===== src/rtl/seq_detect_ctrl.sv =====
// Serial pattern detector with run control: y pulses one cycle after the matching bit is sampled.
// No backpressure: x is consumed on every x_valid cycle in RUN and ignored otherwise.
module seq_detect_ctrl #(
   parameter int CNT_W = 8
) (
   input  logic             clk,
   input  logic             rst,
   input  logic             cfg_load,
   input  logic [7:0]       cfg_pattern,
   input  logic [2:0]       cfg_len,
   input  logic             cfg_overlap,
   input  logic [3:0]       cfg_target,
   input  logic             start,
   input  logic             stop,
   input  logic             x,
   input  logic             x_valid,
   output logic             y,
   output logic [CNT_W-1:0] match_cnt,
   output logic             busy,
   output logic             done
);

   typedef enum logic [1:0] {
      IDLE = 2'd0,
      RUN  = 2'd1,
      DONE = 2'd2
   } state_t;

   state_t           state_q, state_d;
   logic [7:0]       pat_q, pat_d;
   logic [2:0]       len_m1_q, len_m1_d;
   logic             ovl_q, ovl_d;
   logic [3:0]       tgt_q, tgt_d;
   logic [7:0]       sh_q, sh_d;
   logic [3:0]       fill_q, fill_d;
   logic [CNT_W-1:0] match_cnt_q, match_cnt_d;
   logic             y_q, y_d;

   logic [7:0]       sh_shift;
   logic [7:0]       mask;
   logic [3:0]       len;
   logic [3:0]       fill_inc;
   logic [CNT_W-1:0] cnt_inc;
   logic             match;

   // Datapath view of the next sample; only acted on in RUN.
   always_comb begin
      sh_shift = {sh_q[6:0], x};
      len      = {1'b0, len_m1_q} + 4'd1;
      mask     = 8'hFF >> (3'd7 - len_m1_q);
      fill_inc = (fill_q < len) ? fill_q + 4'd1 : fill_q;
      match    = x_valid && (fill_inc >= len) && ((sh_shift & mask) == (pat_q & mask));
      cnt_inc  = (match_cnt_q == {CNT_W{1'b1}}) ? match_cnt_q : match_cnt_q + CNT_W'(1);
   end

   always_comb begin
      state_d     = state_q;
      pat_d       = pat_q;
      len_m1_d    = len_m1_q;
      ovl_d       = ovl_q;
      tgt_d       = tgt_q;
      sh_d        = sh_q;
      fill_d      = fill_q;
      match_cnt_d = match_cnt_q;
      y_d         = 1'b0;
      case (state_q)
         IDLE, DONE: begin
            if (cfg_load) begin
               pat_d    = cfg_pattern;
               len_m1_d = cfg_len;
               ovl_d    = cfg_overlap;
               tgt_d    = cfg_target;
            end
            if (start) begin
               state_d     = RUN;
               sh_d        = 8'd0;
               fill_d      = 4'd0;
               match_cnt_d = '0;
            end
         end
         RUN: begin
            // stop wins over a match completing in the same cycle
            if (stop) begin
               state_d = IDLE;
            end else if (x_valid) begin
               sh_d   = sh_shift;
               fill_d = fill_inc;
               if (match) begin
                  y_d         = 1'b1;
                  match_cnt_d = cnt_inc;
                  if (!ovl_q) begin
                     fill_d = 4'd0;
                  end
                  if ((tgt_q != 4'd0) && (cnt_inc == CNT_W'(tgt_q))) begin
                     state_d = DONE;
                  end
               end
            end
         end
         default: state_d = IDLE;
      endcase
   end

   always_ff @(posedge clk or negedge rst) begin
      if (!rst) begin
         state_q     <= IDLE;
         pat_q       <= 8'b0000_0101;
         len_m1_q    <= 3'd2;
         ovl_q       <= 1'b1;
         tgt_q       <= 4'd0;
         sh_q        <= 8'd0;
         fill_q      <= 4'd0;
         match_cnt_q <= '0;
         y_q         <= 1'b0;
      end else begin
         state_q     <= state_d;
         pat_q       <= pat_d;
         len_m1_q    <= len_m1_d;
         ovl_q       <= ovl_d;
         tgt_q       <= tgt_d;
         sh_q        <= sh_d;
         fill_q      <= fill_d;
         match_cnt_q <= match_cnt_d;
         y_q         <= y_d;
      end
   end

   assign y         = y_q;
   assign match_cnt = match_cnt_q;
   assign busy      = (state_q == RUN);
   assign done      = (state_q == DONE);

endmodule


===== config.mk =====
export PLATFORM = ihp-sg13g2
export DESIGN_NAME = seq_detect_ctrl
export DESIGN_NICKNAME = d
export VERILOG_FILES = /design/src/rtl/seq_detect_ctrl.sv
export SDC_FILE = /design/constraint.sdc
export NUM_CORES = 1
export LEC_CHECK = 0
export BUFFER_PORTS_ARGS = -buffer_cell sg13g2_buf_2
export CAP_MARGIN = 10
export CORE_ASPECT_RATIO = 1.1
export CORE_MARGIN = 30
export CORE_UTILIZATION = 30
export CTS_CLUSTER_SIZE = 7
export DETAILED_ROUTE_END_ITERATION = 10
export HOLD_SLACK_MARGIN = 0.12
export PLACE_DENSITY_LB_ADDON = 0.2
export SYNTH_ARGS = -nofsm -noshare
export SYNTH_HDL_FRONTEND = slang
export SYNTH_SLANG_ARGS = --single-unit

===== constraint.sdc =====
create_clock -name clk -period 1.5 [get_ports clk]
set_input_delay 0.3 -clock clk [delete_from_list [all_inputs] [get_ports clk]]
set_output_delay 0.3 -clock clk [all_outputs]
set_load 0.05 [all_outputs]

===== ihp-sg13g2_excerpts/config.mk =====
# Some lines of ihp-sg13g2/config.mk
# The design's config.mk overrides what is set with ?=.
export DONT_USE_CELLS += \
sg13g2_lgcp_1 \
sg13g2_sighold \
sg13g2_slgcp_1 \
sg13g2_dfrbp_2
export MIN_ROUTING_LAYER    ?= Metal2
export MAX_ROUTING_LAYER    ?= Metal5

===== ihp-sg13g2_excerpts/tech.lef =====
# Some lines of ihp-sg13g2/lef/sg13g2_tech.lef
LAYER Metal2
  TYPE ROUTING ;
  DIRECTION VERTICAL ;
  PITCH 0.48 ;
  WIDTH 0.20 ;
END Metal2
LAYER Metal3
  TYPE ROUTING ;
  DIRECTION HORIZONTAL ;
  PITCH 0.42 ;
  WIDTH 0.20 ;
END Metal3
LAYER Metal4
  TYPE ROUTING ;
  DIRECTION VERTICAL ;
  PITCH 0.48 ;
  WIDTH 0.20 ;
END Metal4
LAYER Metal5
  TYPE ROUTING ;
  DIRECTION HORIZONTAL ;
  PITCH 0.42 ;
  WIDTH 0.20 ;
END Metal5
# Some lines of ihp-sg13g2/lef/sg13g2_stdcell.lef
SITE CoreSite
  CLASS CORE ;
  SIZE 0.48 BY 3.78 ;
END CoreSite

===== ihp-sg13g2_excerpts/setRC.tcl =====
# Some lines of ihp-sg13g2/setRC.tcl
# kohm/um and pF/um, for estimates until the routed wires are extracted.
set_layer_rc -layer Metal2 -resistance 2.53519E-03 -capacitance 1.69121E-04
set_layer_rc -layer Metal3 -resistance 1.54329E-03 -capacitance 1.82832E-04
set_layer_rc -layer Metal4 -resistance 6.31424E-04 -capacitance 1.66454E-04
set_layer_rc -layer Metal5 -resistance 6.84051E-04 -capacitance 8.57431E-05
set_wire_rc -signal -resistance 2.07259E-03 -capacitance 1.73072E-04
set_wire_rc -clock -resistance 2.48603E-03 -capacitance 1.44812E-04

===== ihp-sg13g2_excerpts/cells.lib =====
/* Parts of the Liberty data used for synthesis and timing (excerpt, values as in the source). It
   holds, for a selection of cell families, the type with the most instances after synthesis (run
   1). It also covers part of the worst setup path after synthesis (run 1). Delay tables are given
   for some arcs of that path, cut to the rows and columns near its slews and loads. Of an arc's
   conditions, only those that set its delay on the path are kept. Other cells, attributes and
   tables are omitted. */
/* ihp-sg13g2/lib/sg13g2_stdcell_typ_1p20V_25C.lib */
library (sg13g2_stdcell_typ_1p20V_25C) {
  delay_model : table_lookup;
  capacitive_load_unit (1,pf);
  leakage_power_unit : "1pW";
  time_unit : "1ns";
  voltage_unit : "1V";
  input_threshold_pct_fall : 50;
  input_threshold_pct_rise : 50;
  nom_temperature : 25;
  nom_voltage : 1.2;
  output_threshold_pct_fall : 50;
  output_threshold_pct_rise : 50;
  slew_lower_threshold_pct_fall : 20;
  slew_lower_threshold_pct_rise : 20;
  slew_upper_threshold_pct_fall : 80;
  slew_upper_threshold_pct_rise : 80;
  operating_conditions (sg13g2_stdcell_typ_1p20V_25C) {
    process : 1;
    temperature : 25;
    voltage : 1.2;
  }
  lu_table_template (TIMING_DELAY_7x7ds1) {
    variable_1 : input_net_transition;
    variable_2 : total_output_net_capacitance;
  }
  cell (sg13g2_a22oi_1) {
    area : 10.8486;
    pin (Y) {
      direction : "output";
      function : "!((A1*A2)+(B1*B2))";
      timing () {
        related_pin : "A2";
        timing_sense : negative_unate;
        timing_type : combinational;
        when : "(A1 * B1)";
        cell_fall (TIMING_DELAY_7x7ds1) {
          index_1 ("0.0186, 0.0966");
          index_2 ("0.001, 0.0234");
          values ( \
            "0.0483823, 0.143352", \
            "0.0785711, 0.180684" \
          );
        }
      }
    }
    pin (A1) {
      direction : "input";
      capacitance : 0.00310361;
    }
    pin (A2) {
      direction : "input";
      capacitance : 0.00309569;
    }
    pin (B1) {
      direction : "input";
      capacitance : 0.00303787;
    }
    pin (B2) {
      direction : "input";
      capacitance : 0.00301539;
    }
  }
  cell (sg13g2_buf_1) {
    area : 7.2576;
    pin (X) {
      direction : "output";
      function : "A";
      timing () {
        related_pin : "A";
        timing_sense : positive_unate;
        timing_type : combinational;
        cell_rise (TIMING_DELAY_7x7ds1) {
          index_1 ("0.174, 0.3294, 0.6408");
          index_2 ("0.0234, 0.039, 0.0648");
          values ( \
            "0.170779, 0.214343, 0.286279", \
            "0.202704, 0.246186, 0.317797", \
            "0.249008, 0.292117, 0.363637" \
          );
        }
      }
    }
    pin (A) {
      direction : "input";
      capacitance : 0.00226339;
    }
  }
  cell (sg13g2_dfrbpq_1) {
    area : 48.9888;
    cell_leakage_power : 510.516;
    pin (Q) {
      direction : "output";
      function : "IQ";
      timing () {
        related_pin : "CLK";
        timing_sense : non_unate;
        timing_type : rising_edge;
        cell_rise (TIMING_DELAY_7x7ds1) {
          index_1 ("0.0186, 0.0966");
          index_2 ("0.0234, 0.039, 0.0648, 0.108");
          values ( \
            "0.221556, 0.264872, 0.336742, 0.456284", \
            "0.259702, 0.303134, 0.374646, 0.494267" \
          );
        }
      }
    }
    pin (CLK) {
      direction : "input";
      capacitance : 0.00276968;
    }
    pin (D) {
      direction : "input";
      capacitance : 0.00141962;
    }
    pin (RESET_B) {
      direction : "input";
      capacitance : 0.00508666;
    }
    ff (IQ,IQN) {
      clear : "RESET_B'";
      clocked_on : "CLK";
      next_state : "D";
    }
  }
  cell (sg13g2_inv_1) {
    area : 5.4432;
    cell_leakage_power : 63.0032;
    pin (Y) {
      direction : "output";
      function : "!(A)";
    }
    pin (A) {
      direction : "input";
      capacitance : 0.00286745;
    }
  }
  cell (sg13g2_mux2_1) {
    area : 18.144;
    cell_leakage_power : 246.339;
    pin (X) {
      direction : "output";
      function : "(!S*A0)+(S*A1)";
    }
    pin (A0) {
      direction : "input";
      capacitance : 0.00278055;
    }
    pin (A1) {
      direction : "input";
      capacitance : 0.00288461;
    }
    pin (S) {
      direction : "input";
      capacitance : 0.00505031;
    }
  }
  cell (sg13g2_nand4_1) {
    area : 10.8864;
    pin (Y) {
      direction : "output";
      function : "!(A*B*C*D)";
      timing () {
        related_pin : "A";
        timing_sense : negative_unate;
        timing_type : combinational;
        cell_fall (TIMING_DELAY_7x7ds1) {
          index_1 ("0.0186, 0.0966, 0.174");
          index_2 ("0.001, 0.0234");
          values ( \
            "0.0571422, 0.23621", \
            "0.0832838, 0.269501", \
            "0.101703, 0.302745" \
          );
        }
      }
    }
    pin (A) {
      direction : "input";
      capacitance : 0.00287103;
    }
    pin (B) {
      direction : "input";
      capacitance : 0.00301034;
    }
    pin (C) {
      direction : "input";
      capacitance : 0.00302907;
    }
    pin (D) {
      direction : "input";
      capacitance : 0.00299934;
    }
  }
  cell (sg13g2_nor3_1) {
    area : 9.072;
    pin (Y) {
      direction : "output";
      function : "!(A+B+C)";
      timing () {
        related_pin : "B";
        timing_sense : negative_unate;
        timing_type : combinational;
        cell_rise (TIMING_DELAY_7x7ds1) {
          index_1 ("0.0186, 0.0966");
          index_2 ("0.001, 0.0234");
          values ( \
            "0.0713288, 0.270165", \
            "0.0964829, 0.298894" \
          );
        }
      }
    }
    pin (A) {
      direction : "input";
      capacitance : 0.00301098;
    }
    pin (B) {
      direction : "input";
      capacitance : 0.00302226;
    }
    pin (C) {
      direction : "input";
      capacitance : 0.00289876;
    }
  }
  cell (sg13g2_o21ai_1) {
    area : 9.072;
    cell_leakage_power : 126.64;
    pin (Y) {
      direction : "output";
      function : "!((A1+A2)*B1)";
    }
    pin (A1) {
      direction : "input";
      capacitance : 0.00337155;
    }
    pin (A2) {
      direction : "input";
      capacitance : 0.0033406;
    }
    pin (B1) {
      direction : "input";
      capacitance : 0.00320963;
    }
  }
}

==> Cells and area after synthesis (run 1), for the excerpt's cell types <==
{ "synth_cell_usage": {"columns": ["cell_type", "n", "area_um2"], "rows": [
  ["dfrbpq_1", 38, 1861.6],
  ["o21ai_1", 26, 235.9],
  ["inv_1", 16, 87.1],
  ["mux2_1", 14, 254.0],
  ["nand4_1", 9, 98.0],
  ["a22oi_1", 8, 86.8],
  ["buf_1", 6, 43.5],
  ["nor3_1", 5, 45.4],
  ["types not in the excerpt (26)", 132, 1413.4],
  ["total", 254, 4125.6]
]} }

==> Cell delays on the worst setup path before layout (run 1) <==
Ideal clock, no wire load.
{ "synth_path_start": {"path_type": "register to register", "launch_clock_arrival_ns": 0.0000} }
{ "synth_path_arcs": {"columns": ["cell_type", "pins", "edge_in_out", "input_slew_ns", "fanout", "load_cap_pF", "arc_delay_ns"], "rows": [
  ["dfrbpq_1", "CLK -> Q", "rise -> rise", 0.0000, 4, 0.0573, 0.3068],
  ["buf_1", "A -> X", "rise -> rise", 0.2390, 10, 0.0344, 0.2150],
  ["nand4_1", "A -> Y", "rise -> fall", 0.1494, 2, 0.0051, 0.1317],
  ["nor2_1", "B -> Y", "fall -> rise", 0.1295, 3, 0.0092, 0.1200],
  ["a21o_1", "B1 -> X", "rise -> rise", 0.1099, 1, 0.0032, 0.0971],
  ["a22oi_1", "A2 -> Y", "rise -> fall", 0.0368, 2, 0.0061, 0.0774],
  ["nor3_1", "B -> Y", "fall -> rise", 0.0647, 1, 0.0031, 0.1050],
  ["a21oi_1", "A2 -> Y", "rise -> fall", 0.0914, 1, 0.0014, 0.0726]
]} }
{ "synth_path_end": {"t_arrival_ns": 1.1256, "t_required_ns": 1.3759, "path_slack_ns": 0.2503} }

==> qor.csv, run 1 <==
stage,metric,value,unit
status,status,"finished, final reports clean",
final_layout,nets,339,
critical_path,timing.rr.start,len_m1_q[1],
hold_path,holdPathStages,2,
detailed_routing,post-route-drc-count,0,
sta,tightest_slew,0.226,ns
final_layout,drive_gt1_share,16.8,%
placement,place_congestion,0.496,
grt,antenna_found_initial,0,
critical_path,timing.rr.end,match_cnt[0],
final_layout,utilization,34.7,%
die,die_w,172,um
cts,postCtsSetupRepairBufs,0,
synthesis,ys_ff_latch,38,
power_and_ir_drop,vdd_drop_max,7910,uV
hold_path,hp-class,in -> reg,
cts,htreeDepth,3,
detailed_routing,viasPerCell,6.22,
die,ios,34,
synthesis,syn-cell-area,4130,sq um
cts,clock_latency,0.23,ns
synthesis,synth_area_per_cell,16.2,sq um
sta,post-route-period-util,91.9,%
grt,grt_max_degree,9,
detailed_routing,num_vias,1966,
critical_path,critPathArrivalTime,1.49,ns
sta,max_freq,725,MHz
sta,holdWs,0.200,ns
cts,numCtsBuffers,9,
synthesis,synth-warning-count,1,
die,nWellTaps,0,
final_layout,final-seq-area,1860,sq um
hold_path,holdPathEnd,pat_q[2],
sta,setup_ws,0.121,ns
critical_path,crit_type,reg -> reg,
final_layout,syn2layout_area_growth,13.2,%
detailed_routing,antenna_left,0,
detailed_routing,drtIter0Drc,109,
cts,root_buffer,buf_4,
synthesis,synthCells,254,
hold_path,hp-start,cfg_pattern[2],
cts,cts_max_path_buffers,2,
cts,cts_resized,0,
cts,tritoncts,done,
final_layout,multi_input_area,2040,sq um
detailed_routing,firstDrtPassIters,4,
placement,place_ws,0.0543,ns
synthesis,yosysSeqAreaShare,45.1,%
critical_path,worstSetupEndpointType,flip-flop,
sta,final_max_slew_viol_count,0,
run,maxCapViolations,0,
grt,globalRouteOverflowTotal,0,
final_layout,fillers,892,
sta,finalSetupTns,0,ns
die,die-area,31400,sq um
sta,min_period,1.38,ns
detailed_routing,post_drt_wl_per_cell,27.3,um
die,num_rows,32,
power_and_ir_drop,power,2.76,mW
cts,hold_buffers,0,
synthesis,ys_types,34,
final_layout,insertedDiodeCount,0,
critical_path,cp_max_fo,8,
sta,slew_headroom,91.0,%
sta,hold_viol_final,0,
critical_path,r2r_cells,8,
sta,skew,0.00383,ns
placement,port_buffers,33,
sta,setup_viol,0,
grt,grt_pass1_wl,13600,um
synthesis,syn_nets,277,
die,start_util,30.6,%
sta,rsz0062_at_grt,false,
power_and_ir_drop,powerDensity,591,nW/um^2
die,coreArea,13500,sq um
grt,grt_use_total,3.91,%
cts,clock-sinks,38,
grt,first_global_vias,2116,
power_and_ir_drop,p_leak,566,nW
critical_path,cp_data_required_time,1.61,ns
die,die_y,183,um
critical_path,worstSetupStartpointType,flip-flop,
detailed_routing,wirelength,8640,um
sta,fanout_violations,0,
cts,cts.clk_slew.worst_paths,0.04,ns
placement,hpwl,6820,um
critical_path,r2r_slack,0.12,ns
## cell type report
| cell class | count | share of cell area [%] |
|---|---|---|
| clock buffer | 9 | 2.80 |
| clock inverter | 2 | 0.233 |
| multi-input combinational | 188 | 43.6 |
| timing repair buffer | 62 | 11.5 |
| sequential | 38 | 39.9 |
| inverter | 17 | 2.02 |
## placed cells by master, fill, tap and decap left out, drive strengths merged, types with 5 or more instances in the layout
cell type	count
buf	71
dfrbpq	38
o21ai	26
inv	19
nor2	14
mux2	14
nor2b	14
nand3	13
a21oi	13
nand2	13
nand4	9
and2	9
xnor2	9
and4	8
a22oi	8
a21o	6
a221oi	5
nor3	5
nand2b	5
## metrics by stage
| step | cells | instance area (sq um) |
|---|---|---|
| finish | 316 | 4670 |
| global route | 316 | 4670 |
| CTS | 316 | 4670 |
| detailed placement | 305 | 4530 |
| global placement | 305 | 4530 |
| floorplan | 254 | 4130 |
## cell usage after synthesis (all sizes together)
| library cell | count | area share [%] |
|---|---|---|
| dfrbpq | 38 | 45 |
| o21ai | 26 | 5.7 |
| inv | 17 | 2.3 |
| mux2 | 14 | 6.2 |
| nor2 | 14 | 2.5 |
| nor2b | 14 | 3.3 |
| a21oi | 13 | 2.9 |
| nand2 | 13 | 2.4 |
| nand3 | 13 | 2.9 |
| buf | 11 | 3.2 |
| and2 | 9 | 2.0 |
| nand4 | 9 | 2.4 |
| xnor2 | 9 | 3.2 |
| a22oi | 8 | 2.1 |
| and4 | 8 | 2.8 |
| a21o | 6 | 1.8 |
| a221oi | 5 | 1.8 |
| nand2b | 5 | 1.2 |
| nor3 | 5 | 1.1 |
| or2 | 4 | 0.88 |
| xor2 | 4 | 1.4 |
| and3 | 3 | 0.92 |
| nor4 | 3 | 1.1 |
| nand3b | 1 | 0.31 |
| or3 | 1 | 0.31 |
| or4 | 1 | 0.35 |
## routing by layer
metal / up-vias / track usage [%] / routed length [um]
Metal3: 20 / 6.42 / 3880
Metal2: 882 / 9.52 / 4680
Metal4: 0 / 0 / 87
Metal5: - / 0 / 0
Metal1: 1064 / - / -
## flip-flops by register name, summed over array words and instances, names as in the netlist
register,count
fill_q,4
len_m1_q,3
sh_q,7
match_cnt,8
pat_q,8
ovl_q,1
state_q,2
y,1
tgt_q,4
## cells by family after synthesis
logic type | synth area share [%]
AO/OA/AOI/OAI | 14.3
XOR/XNOR | 4.57
buffers and inverters | 5.50
flip-flops | 45.1
multiplexers | 6.16
AND/OR/NAND/NOR | 24.4
## worst max-delay path by stage
stage | end | cells after the start | start | slack [ns]
2_1_floorplan | state_q[0] | 7 | match_cnt[0] | 0.25
3_3_place_gp | match_cnt[0] | 7 | x | 0.09
3_5_place_dp | match_cnt[0] | 7 | x | 0.05
4_1_cts | match_cnt[5] | 9 | len_m1_q[1] | 0.12
5_1_grt | match_cnt[1] | 9 | len_m1_q[1] | 0.02
6_report | match_cnt[0] | 8 | len_m1_q[1] | 0.12
## where the power goes
group          internal [mW]  switching, mW
combinational          0.328          0.346
clock                  0.224          0.230
sequential              1.54         0.0929
total                   2.09          0.669
## critical path: stages (launching register included)
cell and delay, ns:
dfrbpq_1 0.24, buf_2 0.16, nor2b_2 0.05, a221oi_1 0.15
o21ai_1 0.10, o21ai_1 0.10, buf_4 0.14, and2_1 0.14
mux2_1 0.17
No activity file was read; power rests on OpenSTA's default activity.
==> run 2, diff against run 1 <==
CAP_MARGIN = 20   (was 10)
REMOVE_ABC_BUFFERS = 1   (was default)
==> run 2 against run 1 <==
Critical path depth fell by 2. Sequential share of layout area barely moved. Sequential cell count did not move. Setup slack improved by 0.0074 ns. Critical path type unchanged. Critical endpoint unchanged. Largest power group unchanged.
==> qor.csv, run 2 (synthesis gave the netlist of run 1 again) <==
stage,metric,value,unit,change
status,status,"finished, final reports clean",,unchanged
run,maxCapViolations,0,,unchanged
critical_path,worstSetupStartpointType,flip-flop,,unchanged
grt,metal3_usage,6.52,%,was 6.42%
power_and_ir_drop,pwr-share-comb,23.7,%,was 24.4%
placement,place_congestion,0.488,,was 0.496
critical_path,critPathArrivalTime,1.49,ns,about the same
sta,tightest_slew,0.262,ns,was 0.226 ns
cts,tritoncts,done,,unchanged
detailed_routing,drtIter0Drc,88,,was 109
detailed_routing,num_vias,2027,,was 1966
detailed_routing,firstDrtPassIters,4,,unchanged
detailed_routing,wirelength,8700,um,was 8640 um
power_and_ir_drop,power,2.74,mW,was 2.76 mW
critical_path,crit_slowest_cell,and4_1,,was dfrbpq_1
power_and_ir_drop,seq_power_share,59.7,%,was 59.1%
sta,hold_viol_final,0,,unchanged
sta,finalSetupTns,0,ns,unchanged
placement,port_buffers,33,,unchanged
final_layout,mostFrequentLayoutCell,buf_2,,was dfrbpq_1
final_layout,fin_cells,317,,was 316
final_layout,insertedDiodeCount,0,,unchanged
die,die_y,183,um,unchanged
power_and_ir_drop,p_switching,674,uW,was 669 uW
grt,grt.metal2_usage,9.46,%,was 9.52%
die,coreArea,13500,sq um,unchanged
critical_path,crit_type,reg -> reg,,unchanged
critical_path,worst-path-buf-inv,0,,was 2
critical_path,slowest_delay,0.24,ns,about the same
critical_path,cp_max_fo,4,,was 8
detailed_routing,post-route-drc-count,0,,unchanged
power_and_ir_drop,vdd_drop_max,4790,uV,was 7910 uV
sta,max_freq,729,MHz,was 725 MHz
die,die_w,172,um,unchanged
grt,grt_pass1_wl,13800,um,was 13600 um
final_layout,layout_common_cells,"buf_2, dfrbpq_1, o21ai_1, buf_1, inv_1",,"was dfrbpq_1, buf_2, o21ai_1, buf_1, inv_1"
sta,fanout_violations,0,,unchanged
power_and_ir_drop,power_frac_clock,16.6,%,was 16.5%
cts,clock-sinks,38,,unchanged
critical_path,crit_chain,xnor2_1 -> a22oi_1 -> nor4_2 -> and4_1 -> and2_1 -> mux2_1,,was buf_2 -> nor2b_2 -> a221oi_1 -> o21ai_1 -> o21ai_1 -> buf_4 -> and2_1 -> mux2_1
cts,root_buffer,buf_4,,unchanged
grt,antenna_found_initial,0,,unchanged
critical_path,worstSetupEndpointType,flip-flop,,unchanged
sta,setup_ws,0.128,ns,was 0.121 ns
cts,cts_max_path_buffers,2,,unchanged
sta,setup_viol,0,,unchanged
sta,min_period,1.37,ns,was 1.38 ns
cts,postCtsSetupRepairBufs,0,,unchanged
sta,post-route-period-util,91.4,%,was 91.9%
detailed_routing,antenna_left,0,,unchanged
grt,grt_use_total,3.93,%,was 3.91%
grt,busiest_layer,Metal2,,unchanged
die,start_util,30.6,%,unchanged
placement,dp.cells,306,,was 305
hold_path,hp-class,in -> reg,,unchanged
power_and_ir_drop,p_sw_share,24.6,%,was 24.2%
cts,htreeDepth,3,,unchanged
power_and_ir_drop,p_leak,562,nW,was 566 nW
grt,first_global_vias,2106,,was 2116
placement,place_ws,0.0690,ns,was 0.0543 ns
grt,grt_max_degree,9,,unchanged
cts,cts.clk_slew.worst_paths,0.04,ns,about the same
grt,globalRouteOverflowTotal,0,,unchanged
power_and_ir_drop,p_int,2.06,mW,was 2.09 mW
sta,final_max_slew_viol_count,0,,unchanged
cts,clock_latency,0.23,ns,about the same
sta,skew,0.00418,ns,was 0.00383 ns
critical_path,cp_top_family,simple AND/OR/NAND/NOR gates,,was compound AO/OA/AOI/OAI gates
final_layout,syn2layout_area_growth,13.4,%,was 13.2%
detailed_routing,viasPerCell,6.39,,was 6.22
final_layout,fillers,903,,was 892
detailed_routing,post_drt_wl_per_cell,27.5,um,was 27.3 um
placement,hpwl,7050,um,was 6820 um
grt,use_metal4,0,%,unchanged
die,ios,34,,unchanged
sta,rsz0062_at_grt,false,,unchanged
die,num_rows,32,,unchanged
final_layout,nets,340,,was 339
die,die-area,31400,sq um,unchanged
sta,slew_headroom,89.5,%,was 91.0%
die,nWellTaps,0,,unchanged
critical_path,cp_data_required_time,1.62,ns,was 1.61 ns
sta,holdWs,0.196,ns,was 0.200 ns
final_layout,drive_gt1_share,18.0,%,was 16.8%
cts,numCtsBuffers,9,,unchanged
power_and_ir_drop,powerDensity,585,nW/um^2,was 591 nW/um^2
run 2: changes by cell type in the layout (fill, tap and decap cells not counted):
cell / delta
dfrbpq_1: -3
dfrbpq_2: +3
buf_2: +2
buf_4: -1
run 2: worst paths after layout:
check	from	to	slack, ns	cells past startpoint
max	sh_q[0]	match_cnt[0]	0.13	6
min	cfg_pattern[2]	pat_q[2]	0.20	2
max reg2reg	sh_q[0]	match_cnt[0]	0.13	6
min reg2reg	sh_q[0]	sh_q[1]	0.31	2
max in group asynchronous	rst	sh_q[6]	0.92	2
min in group asynchronous	rst	match_cnt[2]	0.30	1
run 2: power groups by stage:
stage / sequential, mW / combinational, mW / clock, mW
floorplan: 1.64 / 0.414 / 0
global placement: 1.65 / 0.640 / 0
detailed placement: 1.65 / 0.644 / 0
CTS: 1.63 / 0.647 / 0.470
global route: 1.65 / 0.718 / 0.513
finish: 1.64 / 0.649 / 0.455
run 2: worst register-to-register path, stage delays in order (launching register included):
cell      delay, ns
dfrbpq_1       0.20
xnor2_1        0.17
a22oi_1        0.13
nor4_2         0.20
and4_1         0.24
and2_1         0.15
mux2_1         0.17
run 2: metal layers:
layer	part of all wire, %	wire length [um]
Metal2	53	4580
Metal3	46	3980
Metal4	1.7	149
Metal5	0	0
run 2: repair_timing:
action / in CTS / in global routing
resized for setup: 0 / 4
hold buffers: 0 / 0
endpoints found under the setup margin: 0 / 6
endpoints found under the hold margin: 0 / 0
run 2: metrics by stage:
stage / utilization [%] / area (sq um)
finish: 34.7 / 4680
CTS: 34.7 / 4670
global placement: 33.6 / 4530
floorplan: - / 3990
global route: 34.7 / 4680
detailed placement: 33.6 / 4530
run 2: final cells by class:
class	count	area, sq um	share of cell area, %
flip-flops and latches	38	1870	39.9
clock buffers	9	131	2.79
clock inverters	2	10.9	0.233
inverters	17	94.3	2.02
multi-input cells	188	2040	43.5
repair buffers	63	539	11.5
==> run 3, diff against run 2 <==
CORE_UTILIZATION = 58   (was 30)
==> run 3 against run 2 <==
Utilization is 33 points higher. Via count is 0.89% lower. Maximum frequency is 1.9% lower. Wire length is 8.0% lower. Sequential cell count stayed put. Clock power is 2% higher. Global-route usage is 1.3 points higher. Critical path type unchanged. Critical endpoint unchanged. Highest routed layer unchanged.
==> qor.csv, run 3 (synthesis gave the netlist of run 1 again) <==
stage,metric,value,unit,change
critical_path,worstSetupStartpointType,flip-flop,,unchanged
detailed_routing,post-route-drc-count,0,,unchanged
detailed_routing,firstDrtPassIters,4,,unchanged
die,die_w,140,um,was 172 um
sta,min_period,1.40,ns,was 1.37 ns
cts,hold_buffers,0,,unchanged
placement,place_congestion,0.498,,was 0.488
detailed_routing,wl_metal2,4320,um,was 4580 um
final_layout,fillers,357,,was 903
hold_path,hp-class,in -> reg,,unchanged
grt,grt_pass1_wl,12200,um,was 13800 um
cts,numCtsBuffers,9,,unchanged
placement,hpwl,6390,um,was 7050 um
sta,max_freq,715,MHz,was 729 MHz
final_layout,nets,346,,was 340
critical_path,worstSetupEndpointType,flip-flop,,unchanged
final_layout,syn2layout_area_growth,14.1,%,was 13.4%
status,status,"finished, final reports clean",,unchanged
sta,finalSetupTns,0,ns,unchanged
critical_path,cp_num_cells,7,,was 6
cts,tritoncts,done,,unchanged
cts,cts_max_path_buffers,2,,unchanged
critical_path,cp_data_required_time,1.61,ns,was 1.62 ns
final_layout,fin_cells,323,,was 317
die,nWellTaps,0,,unchanged
sta,final_max_slew_viol_count,0,,unchanged
grt,grt_max_degree,9,,unchanged
grt,globalRouteOverflowTotal,0,,unchanged
sta,hold_viol_final,0,,unchanged
placement,dp.cells,312,,was 306
die,coreArea,6970,sq um,was 13500 sq um
sta,post-route-period-util,93.2,%,was 91.4%
final_layout,utilization,67.6,%,was 34.7%
critical_path,crit_type,reg -> reg,,unchanged
final_layout,drive_gt1_share,17.6,%,was 18.0%
critical_path,r2r_cells,7,,was 6
final_layout,mostFrequentLayoutCell,buf_2,,unchanged
cts,cts.clk_slew.worst_paths,0.04,ns,about the same
placement,port_buffers,33,,unchanged
die,ios,34,,unchanged
grt,busiest_layer,Metal2,,unchanged
detailed_routing,dr_wl_metal4,200,um,was 149 um
detailed_routing,antenna_left,0,,unchanged
die,start_util,59.2,%,was 30.6%
hold_path,holdPathStages,2,,unchanged
detailed_routing,num_vias,2009,,was 2027
detailed_routing,viasPerCell,6.22,,was 6.39
critical_path,cp_top_family,simple AND/OR/NAND/NOR gates,,unchanged
power_and_ir_drop,powerDensity,584,nW/um^2,was 585 nW/um^2
cts,clock-sinks,38,,unchanged
final_layout,insertedDiodeCount,0,,unchanged
cts,clock_latency,0.23,ns,about the same
power_and_ir_drop,p_leak,163,nW,was 562 nW
power_and_ir_drop,p_switching,679,uW,was 674 uW
sta,setup_viol,0,,unchanged
sta,skew,0.00626,ns,was 0.00418 ns
critical_path,cp_max_fo,5,,was 4
grt,first_global_vias,1943,,was 2106
die,num_rows,23,,was 32
power_and_ir_drop,power_frac_clock,16.8,%,was 16.6%
critical_path,crit_chain,buf_1 -> nand2b_1 -> a21oi_1 -> nor4_2 -> and4_1 -> and2_1 -> mux2_1,,was xnor2_1 -> a22oi_1 -> nor4_2 -> and4_1 -> and2_1 -> mux2_1
detailed_routing,drtIter0Drc,146,,was 88
power_and_ir_drop,seq_power_share,59.4,%,was 59.7%
power_and_ir_drop,pwr-share-comb,23.8,%,was 23.7%
critical_path,critPathArrivalTime,1.51,ns,was 1.49 ns
detailed_routing,post_drt_wl_per_cell,24.8,um,was 27.5 um
cts,htreeDepth,3,,unchanged
run,maxCapViolations,0,,unchanged
grt,metal3_usage,8.05,%,was 6.52%
sta,slew_headroom,89.8,%,was 89.5%
detailed_routing,wirelength,8010,um,was 8700 um
power_and_ir_drop,p_sw_share,24.7,%,was 24.6%
power_and_ir_drop,vdd_drop_max,4650,uV,was 4790 uV
critical_path,slowest_delay,0.24,ns,about the same
sta,rsz0062_at_grt,false,,unchanged
critical_path,crit_slowest_cell,and4_1,,unchanged
final_layout,multi_input_area,2040,sq um,unchanged
power_and_ir_drop,p_int,2.07,mW,was 2.06 mW
final_layout,layout_common_cells,"buf_2, dfrbpq_1, buf_1",,"was buf_2, dfrbpq_1, o21ai_1, buf_1, inv_1"
grt,grt.metal2_usage,13.5,%,was 9.46%
grt,antenna_found_initial,0,,unchanged
grt,use_metal4,0,%,unchanged
sta,tightest_slew,0.256,ns,was 0.262 ns
detailed_routing,metal3_length,3480,um,was 3980 um
critical_path,worst-path-buf-inv,1,,was 0
grt,grt_use_total,5.24,%,was 3.93%
cts,root_buffer,buf_4,,unchanged
sta,fanout_violations,0,,unchanged
die,die-area,20800,sq um,was 31400 sq um
die,die_y,148,um,was 183 um
final_layout,final-seq-area,1860,sq um,was 1870 sq um
sta,holdWs,0.202,ns,was 0.196 ns
run 3: changes by cell type in the layout (fill, tap and decap cells not counted), sizes merged:
cell and change:
buf +6
run 3: stage by stage:
stage | setup WS [ns] | power, mW | instance area [sq um]
2_1_floorplan | -0.0837 | 2.05 | 3990
3_3_place_gp | 0.114 | 2.27 | 4570
3_5_place_dp | 0.0690 | 2.30 | 4570
4_1_cts | 0.0799 | 2.75 | 4710
5_1_grt | 0.00873 | 2.87 | 4710
6_report | 0.102 | 2.75 | 4710
run 3: area by class of cell:
cell class	instances	share of cell area [%]
clock inverter	2	0.231
sequential	38	39.6
multi-input combinational	188	43.3
inverter	17	2.00
clock buffer	9	2.77
timing repair buffer	69	12.1
run 3: repair_timing:
item / 4_1_cts / 5_1_grt
setup buffers: 0 / 0
resized for setup: 0 / 1
endpoints found under the setup margin: 0 / 3
run 3: worst register-to-register path, stage by stage (launching register included):
cell	delay, ns
dfrbpq_1	0.22
buf_1	0.13
nand2b_1	0.10
a21oi_1	0.11
nor4_2	0.17
and4_1	0.24
and2_1	0.15
mux2_1	0.17
run 3: final timing paths:
check,from,to,slack (ns)
worst min register to register,sh_q[2],sh_q[3],0.31
worst min-delay path,cfg_pattern[2],pat_q[2],0.20
worst max register to register,len_m1_q[0],match_cnt[0],0.10
max in group asynchronous,rst,pat_q[7],0.82
min in group asynchronous,rst,pat_q[2],0.26
worst max-delay path,len_m1_q[0],match_cnt[0],0.10
run 3: power by group through the flow:
| stage | clock network (mW) | registers [mW] | logic (mW) |
|---|---|---|---|
| after global routing | 0.509 | 1.64 | 0.715 |
| after floorplan | 0 | 1.64 | 0.414 |
| after CTS | 0.472 | 1.63 | 0.650 |
| after detailed placement | 0 | 1.65 | 0.648 |
| after global placement | 0 | 1.64 | 0.630 |
| final | 0.463 | 1.63 | 0.654 |
run 3: layer usage:
metal / vias up / part of all wire (%)
Metal5: - / 0
Metal4: 0 / 2.5
Metal3: 40 / 43
Metal2: 892 / 54
Metal1: 1077 / -
